File: config.mk
export PLATFORM = ihp-sg13g2
export DESIGN_NAME = fifo32x2_ctrl
export DESIGN_NICKNAME = d
export VERILOG_FILES = /design/src/rtl/fifo32x2_ctrl.sv
export SDC_FILE = /design/constraint.sdc
export NUM_CORES = 1
export LEC_CHECK = 0
export ABC_AREA = 1
export BUFFER_PORTS_ARGS = -buffer_cell sg13g2_buf_4
export CAP_MARGIN = 20
export CELL_PAD_IN_SITES_DETAIL_PLACEMENT = 0
export CELL_PAD_IN_SITES_GLOBAL_PLACEMENT = 2
export CORE_MARGIN = 18
export CORE_UTILIZATION = 30
export CTS_BUF_LIST = sg13g2_buf_16
export DETAILED_ROUTE_END_ITERATION = 16
export PLACE_DENSITY_LB_ADDON = 0.25
export SLEW_MARGIN = 10
export SYNTH_ARGS = -nofsm -noshare
export SYNTH_HDL_FRONTEND = slang
export SYNTH_SLANG_ARGS = --single-unit
export TNS_END_PERCENT = 1
File: constraint.sdc
create_clock -name clk -period 2.4 [get_ports clk]
set_input_delay 0.12 -clock clk [delete_from_list [all_inputs] [get_ports clk]]
set_output_delay 0.12 -clock clk [all_outputs]
set_load 0.1 [all_outputs]
File: src/rtl/fifo32x2_ctrl.sv
// fifo32x2_ctrl: 33-entry 2-bit FIFO controller around a 32x2 single-port async-read RAM with FWFT prefetch.
module fifo32x2_ctrl (
  input  logic       clk,
  input  logic       reset,
  input  logic       in_valid,
  input  logic [1:0] in_data,
  output logic       in_ready,
  output logic       out_valid,
  output logic [1:0] out_data,
  input  logic       out_ready,
  output logic [4:0] ram_addr,
  output logic [1:0] ram_d,
  output logic       ram_we,
  input  logic [1:0] ram_o,
  output logic [5:0] level,
  output logic       full,
  output logic       empty
);
  logic [4:0] wr_ptr_q, wr_ptr_d, rd_ptr_q, rd_ptr_d;
  logic [5:0] ram_count_q, ram_count_d;
  logic       prio_q, prio_d, out_valid_q, out_valid_d;
  logic [1:0] out_data_q, out_data_d;
  logic       want_wr, want_fill, grant_wr, grant_fill;
  always_comb begin
    want_wr     = in_valid && (ram_count_q != 6'd32);
    want_fill   = (ram_count_q != 6'd0) && (!out_valid_q || out_ready);
    // On contention prio picks the winner and then flips, so neither side starves
    grant_wr    = want_wr && !(want_fill && prio_q);
    grant_fill  = want_fill && !(want_wr && !prio_q);
    prio_d      = (want_wr && want_fill) ? !prio_q : prio_q;
    wr_ptr_d    = grant_wr ? wr_ptr_q + 5'd1 : wr_ptr_q;
    rd_ptr_d    = grant_fill ? rd_ptr_q + 5'd1 : rd_ptr_q;
    ram_count_d = grant_wr ? ram_count_q + 6'd1 : grant_fill ? ram_count_q - 6'd1 : ram_count_q;
    out_data_d  = grant_fill ? ram_o : out_data_q;
    out_valid_d = grant_fill ? 1'b1 : (out_valid_q && out_ready) ? 1'b0 : out_valid_q;
  end
  always_ff @(posedge clk) begin
    if (reset) begin
      wr_ptr_q    <= '0;
      rd_ptr_q    <= '0;
      ram_count_q <= '0;
      prio_q      <= 1'b0;
      out_valid_q <= 1'b0;
      out_data_q  <= '0;
    end else begin
      wr_ptr_q    <= wr_ptr_d;
      rd_ptr_q    <= rd_ptr_d;
      ram_count_q <= ram_count_d;
      prio_q      <= prio_d;
      out_valid_q <= out_valid_d;
      out_data_q  <= out_data_d;
    end
  end
  assign ram_addr  = grant_wr ? wr_ptr_q : rd_ptr_q;
  assign ram_d     = in_data;
  assign ram_we    = grant_wr && !reset;
  assign in_ready  = grant_wr && !reset;
  assign out_valid = out_valid_q;
  assign out_data  = out_data_q;
  assign level     = ram_count_q + {5'd0, out_valid_q};
  assign full      = ram_count_q == 6'd32;
  assign empty     = level == 6'd0;
endmodule

**Yosys cells after proc, flatten, opt, wreduce, memory -nomap -nowiden**

Cells that the tools add are included.

- Flip-flop bits (word level): 20
- Bits of input ports: 8
- Output and inout port bits: 20

- Add/sub/neg operators: 5
- Equality and inequality tests: 2
- Multiplexer cells: 5
- Reductions and logical operators: 19

Operators with widths:

| operator | count |
|---|---|
| two-way mux 6 bit | 2 |
| adder 5 x 1 -> 5 bit, second input constant | 2 |
| logical AND 1 bit | 9 |
| adder 6 x 1 -> 6 bit | 1 |
| adder 6 x 1 -> 6 bit, second input constant | 1 |
| == test 6 bit, second input constant | 1 |
| zero test 6 bit | 1 |
| != test 6 bit, second input constant | 1 |
| nonzero test 6 bit | 1 |
| subtractor 6 x 1 -> 6 bit, second input constant | 1 |
| zero test 1 bit | 5 |
| two-way mux 5 bit | 1 |
| nonzero test 2 bit | 2 |
| two-way mux 1 bit | 2 |
| logical OR 1 bit | 1 |

**Longest topological paths before layout**

Gate-level depths: netlist of the first run.

- Word-level depth: 7
- Depth in mapped cells: 15

**Worst setup path before layout of the first run**

OpenSTA, ideal clock, no wires.

- Path kind: register to output
- Start: register out_valid_q, in the netlist out_valid
- End: output empty
- Data arrival time: 2.577 ns
- Data required time: 2.280 ns
- Path slack: -0.297 ns
- Stages on the path, launching flop included: 7
- Cells stage by stage: dfrbpq_1 > nand2_1 > nor3_1 > nand2_1 > nor2_1 > xnor2_1 > nor3_1

- Cells in the longest elaborated chain, start to end: 2

RTL lines:

| element | line | source |
|---|---|---|
| start: declaration | 21 | `logic prio_q, prio_d, out_valid_q, out_valid_d;` |
| start signal: assignment | 50 | `out_valid_q <= out_valid_d;` |
| adder 6 x 1 -> 6 bit | 60 | `assign level = ram_count_q + {5'd0, out_valid_q};` |
| via level[5] | 15 | `output logic [5:0] level,` |
| zero test 6 bit | 62 | `assign empty = level == 6'd0;` |
| end: declaration | 17 | `output logic empty` |

The timed path passes the listed nets, and every way through them passes these cells.

**Worst setup path after layout of the first run**

- Start: register ram_count_q[0]
- End: register rd_ptr_q[4]

- Cells in the longest elaborated chain, start to end: 5
- Elaborated cells between the ends (all ways): 7
- Classes of those cells: eq/ne (1); reduce/logical (6)

RTL lines:

| element | line | source |
|---|---|---|
| start: declaration | 20 | `logic [5:0] ram_count_q, ram_count_d;` |
| start signal: assignment | 48 | `ram_count_q <= ram_count_d;` |
| != test 6 bit | 25 | `want_wr = in_valid && (ram_count_q != 6'd32);` |
| logical AND 1 bit | 25 |  |
| logical AND 1 bit | 29 | `grant_fill = want_fill && !(want_wr && !prio_q);` |
| zero test 1 bit | 29 |  |
| logical AND 1 bit * | 29 |  |
| end signal: assignment | 47 | `rd_ptr_q <= rd_ptr_d;` |
| end: declaration | 19 | `logic [4:0] wr_ptr_q, wr_ptr_d, rd_ptr_q, rd_ptr_d;` |

Mark *: on every way between the ends. The rest lies on a longest branch, timed or not.
A chain may end at the register's enable or synchronous reset.

==> reports/metrics.cfg, run 1 <==
[outcome]
status=finished, final reports clean

[pwr]
p_clk_share_pct=22.3
power_switching_mw=0.736
power.density_nw_per_um2=634
internal_power_mw=1.11
pwr-share-seq_pct=33.6
leakage_nw=279
max-vdd-ir-drop_v=0.00287
combPwrFrac_pct=44.2
switching_share_pct=39.8

[logic_synthesis]
synth_area_um2=2240
ys_warn_count=1
synth_seq_area_share_pct=43.8
ys_types=26
ys_seq_elements=20
avgSynthCellArea_um2=14.4
synth_cells=155

[final_layout]
final_nets=210
fin_util_pct=40.8
syn_to_final_growth_pct=30.1
drive_gt1_share_pct=26.5
diodes=0

[global_route]
grt_max_degree=9
track_usage_pct=4.12
grt_pass1_vias=1119
antenna_found_initial=0
grt_remaining_overflow=0
grt_pass1_wl_mm=6.70

[sta]
relSlewSlack_pct=90.6
drv_slew=0
hold_viol=0
finalSetupViolCount=0
period_share_pct=67.4
rsz0062_at_grt=no
fmax_mhz=618
fin_worst_skew_ps=1.78
holdWs_ps=133
period_needed_ps=1620
tns_ps=0
drv_fanout=0
worst_slew_pin_slew_ps=236

[cts]
cts_setup_buffers=0
cts_hold_buf=0
cts_resized=0
clock-root-buffer=buf_16
cts_tree=built
cts.reportedPaths.clkPinSlew_ps=20
clock_path_buffers=2
cts_sinks=20
clkLatencyLatePin_ps=130
htreeDepth=2
cts_made_buffers=5

[drt]
routedWlPerCell_um=20.2
vias=1016
drc=0
drt_pass1_iterations=4
drt-initial-drc-count=39
wl_mm=4.03
ant_nets=0
viasPerCell=5.08

[die]
rows=22
io_pins=28
nWellTaps=0
die_y_um=122
start_util_pct=31.3
coreArea_um2=7150
die_area_um2=15000
chipWidth_um=122

[place]
dp_hpwl_mm=3.33
place_congestion=0.455
port_buffers=23

[setup_path]
critPathSlowestCell=dfrbpq_1
startpoint_type=flip-flop
critPathRequiredTime_ps=2410
end_kind=flip-flop
cp.arrival_ps=1630
slowest_delay_ps=270
path_cells=nor2_2 -> nand3_1 -> nand3_1 -> nand2_2 -> buf_1 -> inv_4 -> nor3_2 -> nand2_2 -> inv_2 -> nand2_2 -> inv_2 -> nand2_2 -> inv_2 -> o21ai_1 -> a21oi_1
cp_max_fo=8
setup.worst_path.class=reg -> reg
cpMostUsedCell=nand2_2

[run]
max-cap-violations=0

[hold_path]
holdCritPathClass=in -> reg

==> worst paths after layout <==
path                            depth (start not counted)  slack [ps]           to            from
worst max register to register                         15         780  rd_ptr_q[4]  ram_count_q[0]
worst max-delay path                                   15         780  rd_ptr_q[4]  ram_count_q[0]
worst min-delay path                                    2         130    out_valid           reset
worst min register to register                          1         290  rd_ptr_q[4]     rd_ptr_q[4]
==> layer usage <==
metal / global-route usage (%) / wire, µm
Metal2: 10.7 / 2360
Metal3: 6.32 / 1670
Metal4: 0.0320 / 0
Metal5: 0 / 0
==> registers in the layout, summed over array words and instances, names as in the netlist <==
| name | cells |
|---|---|
| ram_count_q | 6 |
| rd_ptr_q | 5 |
| wr_ptr_q | 5 |
| out_data | 2 |
| prio_q | 1 |
| out_valid | 1 |
==> kinds of logic (layout without fill, tap and decap cells) <==
logic type,Yosys count,after routing,share of synthesized area [%]
AND/OR/NAND/NOR,65,65,26.3
XOR/XNOR,12,12,7.78
other,1,20,0.324
flip-flops,20,20,43.8
AO/OA/AOI/OAI,29,29,12.0
multiplexers,2,2,1.78
buffers and inverters,26,52,8.10
==> layout make-up <==
cell class	count	area [µm²]
fill	473	4230
clock buffer	5	227
multi-input combinational	108	1080
inverter	20	122
tie	20	145
timing repair buffer	27	363
sequential	20	980
==> worst max-delay path, delay by kind of cell (launching register included) <==
family | cells | cell delay, ps
and+or+nand+nor | 8 | 690
buffers and inverters | 5 | 420
DFF | 1 | 270
AOI/OAI and AO/OA | 2 | 120
==> per-stage QoR <==
step | instances | area [µm²] | power (mW) | setup slack, ps
5_1_grt | 200 | 2910 | 1.94 | 589
3_3_place_gp | 195 | 2690 | 1.44 | 825
3_5_place_dp | 195 | 2690 | 1.45 | 773
4_1_cts | 200 | 2910 | 1.86 | 759
6_report | 200 | 2910 | 1.85 | 782
2_1_floorplan | 174 | 2380 | 1.26 | 132
==> cell usage after synthesis (all sizes together) <==
cell type   n  area share [%]
nand3       4             1.6
tiehi       1            0.32
xor2        3             1.9
xnor2       9             5.8
inv        20             5.4
mux2        2             1.8
nor2       20             7.3
nand2      21             8.1
buf         6             2.7
nor3       12             5.2
a21oi      15             6.3
nand4       1            0.49
and3        1            0.57
dfrbpq     20              44
nor2b       3             1.5
o21ai      14             5.7
or4         1            0.65
nand2b      2            0.81
==> power groups by stage <==
stage,Clock [mW],Sequential [mW],Combinational (mW)
2_1_floorplan,0,0.666,0.599
4_1_cts,0.418,0.622,0.825
5_1_grt,0.430,0.631,0.876
6_report,0.411,0.620,0.816
3_3_place_gp,0,0.622,0.814
3_5_place_dp,0,0.625,0.822
==> cells in the final DEF, fill, tap and decap left out, types with 5 or more instances in the layout <==
| cell | count |
|---|---|
| nor2_2 | 5 |
| inv_1 | 15 |
| nor3_1 | 10 |
| nand2_2 | 8 |
| nand2_1 | 13 |
| o21ai_1 | 14 |
| dfrbpq_1 | 20 |
| nor2_1 | 15 |
| a21oi_1 | 14 |
| buf_4 | 23 |
| xnor2_1 | 9 |
| buf_16 | 5 |
| tiehi | 20 |
No activity file was read; power rests on OpenSTA's default activity.
==> run 2: changes to the inputs <==
==> constraint.sdc (replaced) <==
create_clock -name clk -period 1.3 [get_ports clk]
set_input_delay 0.065 -clock clk [delete_from_list [all_inputs] [get_ports clk]]
set_output_delay 0.065 -clock clk [all_outputs]
set_load 0.1 [all_outputs]
==> run 2 against run 1 <==
Effect of this change: combinational power increased by 110%; sequential cell count unchanged; sequential share of layout area is 3.7 points lower; wire length up 4.9%; first-iteration DRC count grew 23%; final cell count increased by 19%; total power is 98% higher; global-route usage grew 0.084 points; clock skew decreased by 0.74 ps; critical path type unchanged; highest routed layer is now Metal4.
==> reports/metrics.cfg, run 2 (synthesis results as in run 1) <==
[drt]
drt-initial-drc-count=48
drc=0
wl_mm=4.23
viasPerCell=4.81
vias=1139
ant_nets=0
drt_pass1_iterations=4
routedWlPerCell_um=17.8

[place]
port_buffers=23
dp_hpwl_mm=3.39
place_congestion=0.455
dp.cells=222

[cts]
cts.reportedPaths.clkPinSlew_ps=20
cts_hold_buf=0
clkLatencyLatePin_ps=130
htreeDepth=2
cts_made_buffers=5
cts_sinks=20
cts_tree=built
clock_path_buffers=2
clock-root-buffer=buf_16

[sta]
hold_viol=0
fmax_mhz=791
rsz0062_at_grt=yes
finalSetupViolCount=0
holdWs_ps=73.3
drv_fanout=0
fin_worst_skew_ps=1.03
period_share_pct=97.3
tns_ps=0
drv_slew=0
period_needed_ps=1260
relSlewSlack_pct=91.0
worst_slew_pin_slew_ps=225

[setup_path]
path_delay_family=simple AND/OR/NAND/NOR gates
setup.worst_path.class=reg -> reg
slowest_delay_ps=180
cp.depth=11
end_kind=flip-flop
rr_worst_depth=11
crit_buf_inv=1
cp.arrival_ps=1270
cpMostUsedCell=nand3_1
cp_max_fo=3
critPathSlowestCell=dfrbpq_2
path_cells=nor2_1 -> nand3_1 -> nand3_1 -> buf_1 -> nand3_1 -> a21oi_2 -> nand2_2 -> nand2_1 -> a21oi_1 -> xnor2_1 -> a21oi_1
startpoint_type=flip-flop
critPathRequiredTime_ps=1310
reg2reg_from=ram_count_q[4]
critPathLaunch=ram_count_q[4]

[global_route]
track_usage_pct=4.21
grt_pass1_wl_mm=6.77
antenna_found_initial=0
grt_max_degree=9
grt_remaining_overflow=0
grt_pass1_vias=1177

[final_layout]
multi_input_area_um2=1120
nFillCells=458
final_cell_mix=32 x buf_1, 20 x tiehi, 19 x buf_4, 16 x inv_1, 15 x dfrbpq_1
final_common_cell=buf_1
layout.cells.non_filler=237
final_nets=244
drive_gt1_share_pct=32.1
reg_top3=ram_count_q: 6 flops, rd_ptr_q: 5 flops, wr_ptr_q: 5 flops
largest_register_ffs=6
syn_to_final_growth_pct=47.7
diodes=0
largest-register=ram_count_q
regArea_um2=989

[die]
coreArea_um2=7150
rows=22
start_util_pct=31.3
die_area_um2=15000
chipWidth_um=122
io_pins=28
nWellTaps=0
die_y_um=122

[run]
max-cap-violations=0

[pwr]
leakage_nw=259
power.density_nw_per_um2=1110
max-vdd-ir-drop_v=0.0103
finalPower_mw=3.66

[hold_path]
holdCritStartpoint=reset
holdCritPathClass=in -> reg
min_path_cells=2

[outcome]
status=finished, final reports clean

-- run 2: metal layers --
| metal | global-route usage [%] | part of all wire (%) | wire length [µm] |
|---|---|---|---|
| Metal2 | 11.4 | 57 | 2410 |
| Metal3 | 6.05 | 41 | 1720 |
| Metal5 | 0 | 0 | 0 |
| Metal4 | 0 | 2.3 | 99 |
-- run 2: cell type report --
cell class | instances | share of cell area [%]
Clock buffer | 5 | 6.86
Clock inverter | 3 | 0.494
Inverter | 20 | 3.78
Multi-Input combinational cell | 108 | 33.8
Sequential cell | 20 | 29.9
Tie cell | 20 | 4.39
Timing Repair Buffer | 61 | 20.7
-- run 2: metrics by stage --
| step | area (µm²) | utilization, % | setup WS [ps] |
|---|---|---|---|
| final | 3310 | 46.3 | 35.3 |
| after floorplan | 2410 | - | -687 |
| after CTS | 3200 | 44.8 | -8.02 |
| after global placement | 2910 | 40.7 | 15.4 |
| after global routing | 3310 | 46.3 | -80.8 |
| after detailed placement | 2910 | 40.7 | 30.7 |
-- run 2: worst paths after layout --
path,endpoint,slack (ps)
setup reg to reg,ram_count_q[4],40
hold reg to reg,rd_ptr_q[4],290
hold / removal,out_valid,70
setup / recovery,ram_count_q[4],40
-- run 2: where the power goes --
part	switching (mW)	internal (mW)	total (mW)
clock	0.220	0.567	0.787
combinational	1.15	0.601	1.75
sequential	0.0656	1.05	1.12
total	1.44	2.22	3.66
-- run 2: timing repair --
action,in CTS,in global routing
pin swaps,1,10
endpoints found under the setup margin,5,21
gates cloned,0,0
resized for setup,7,18
setup buffers,2,5
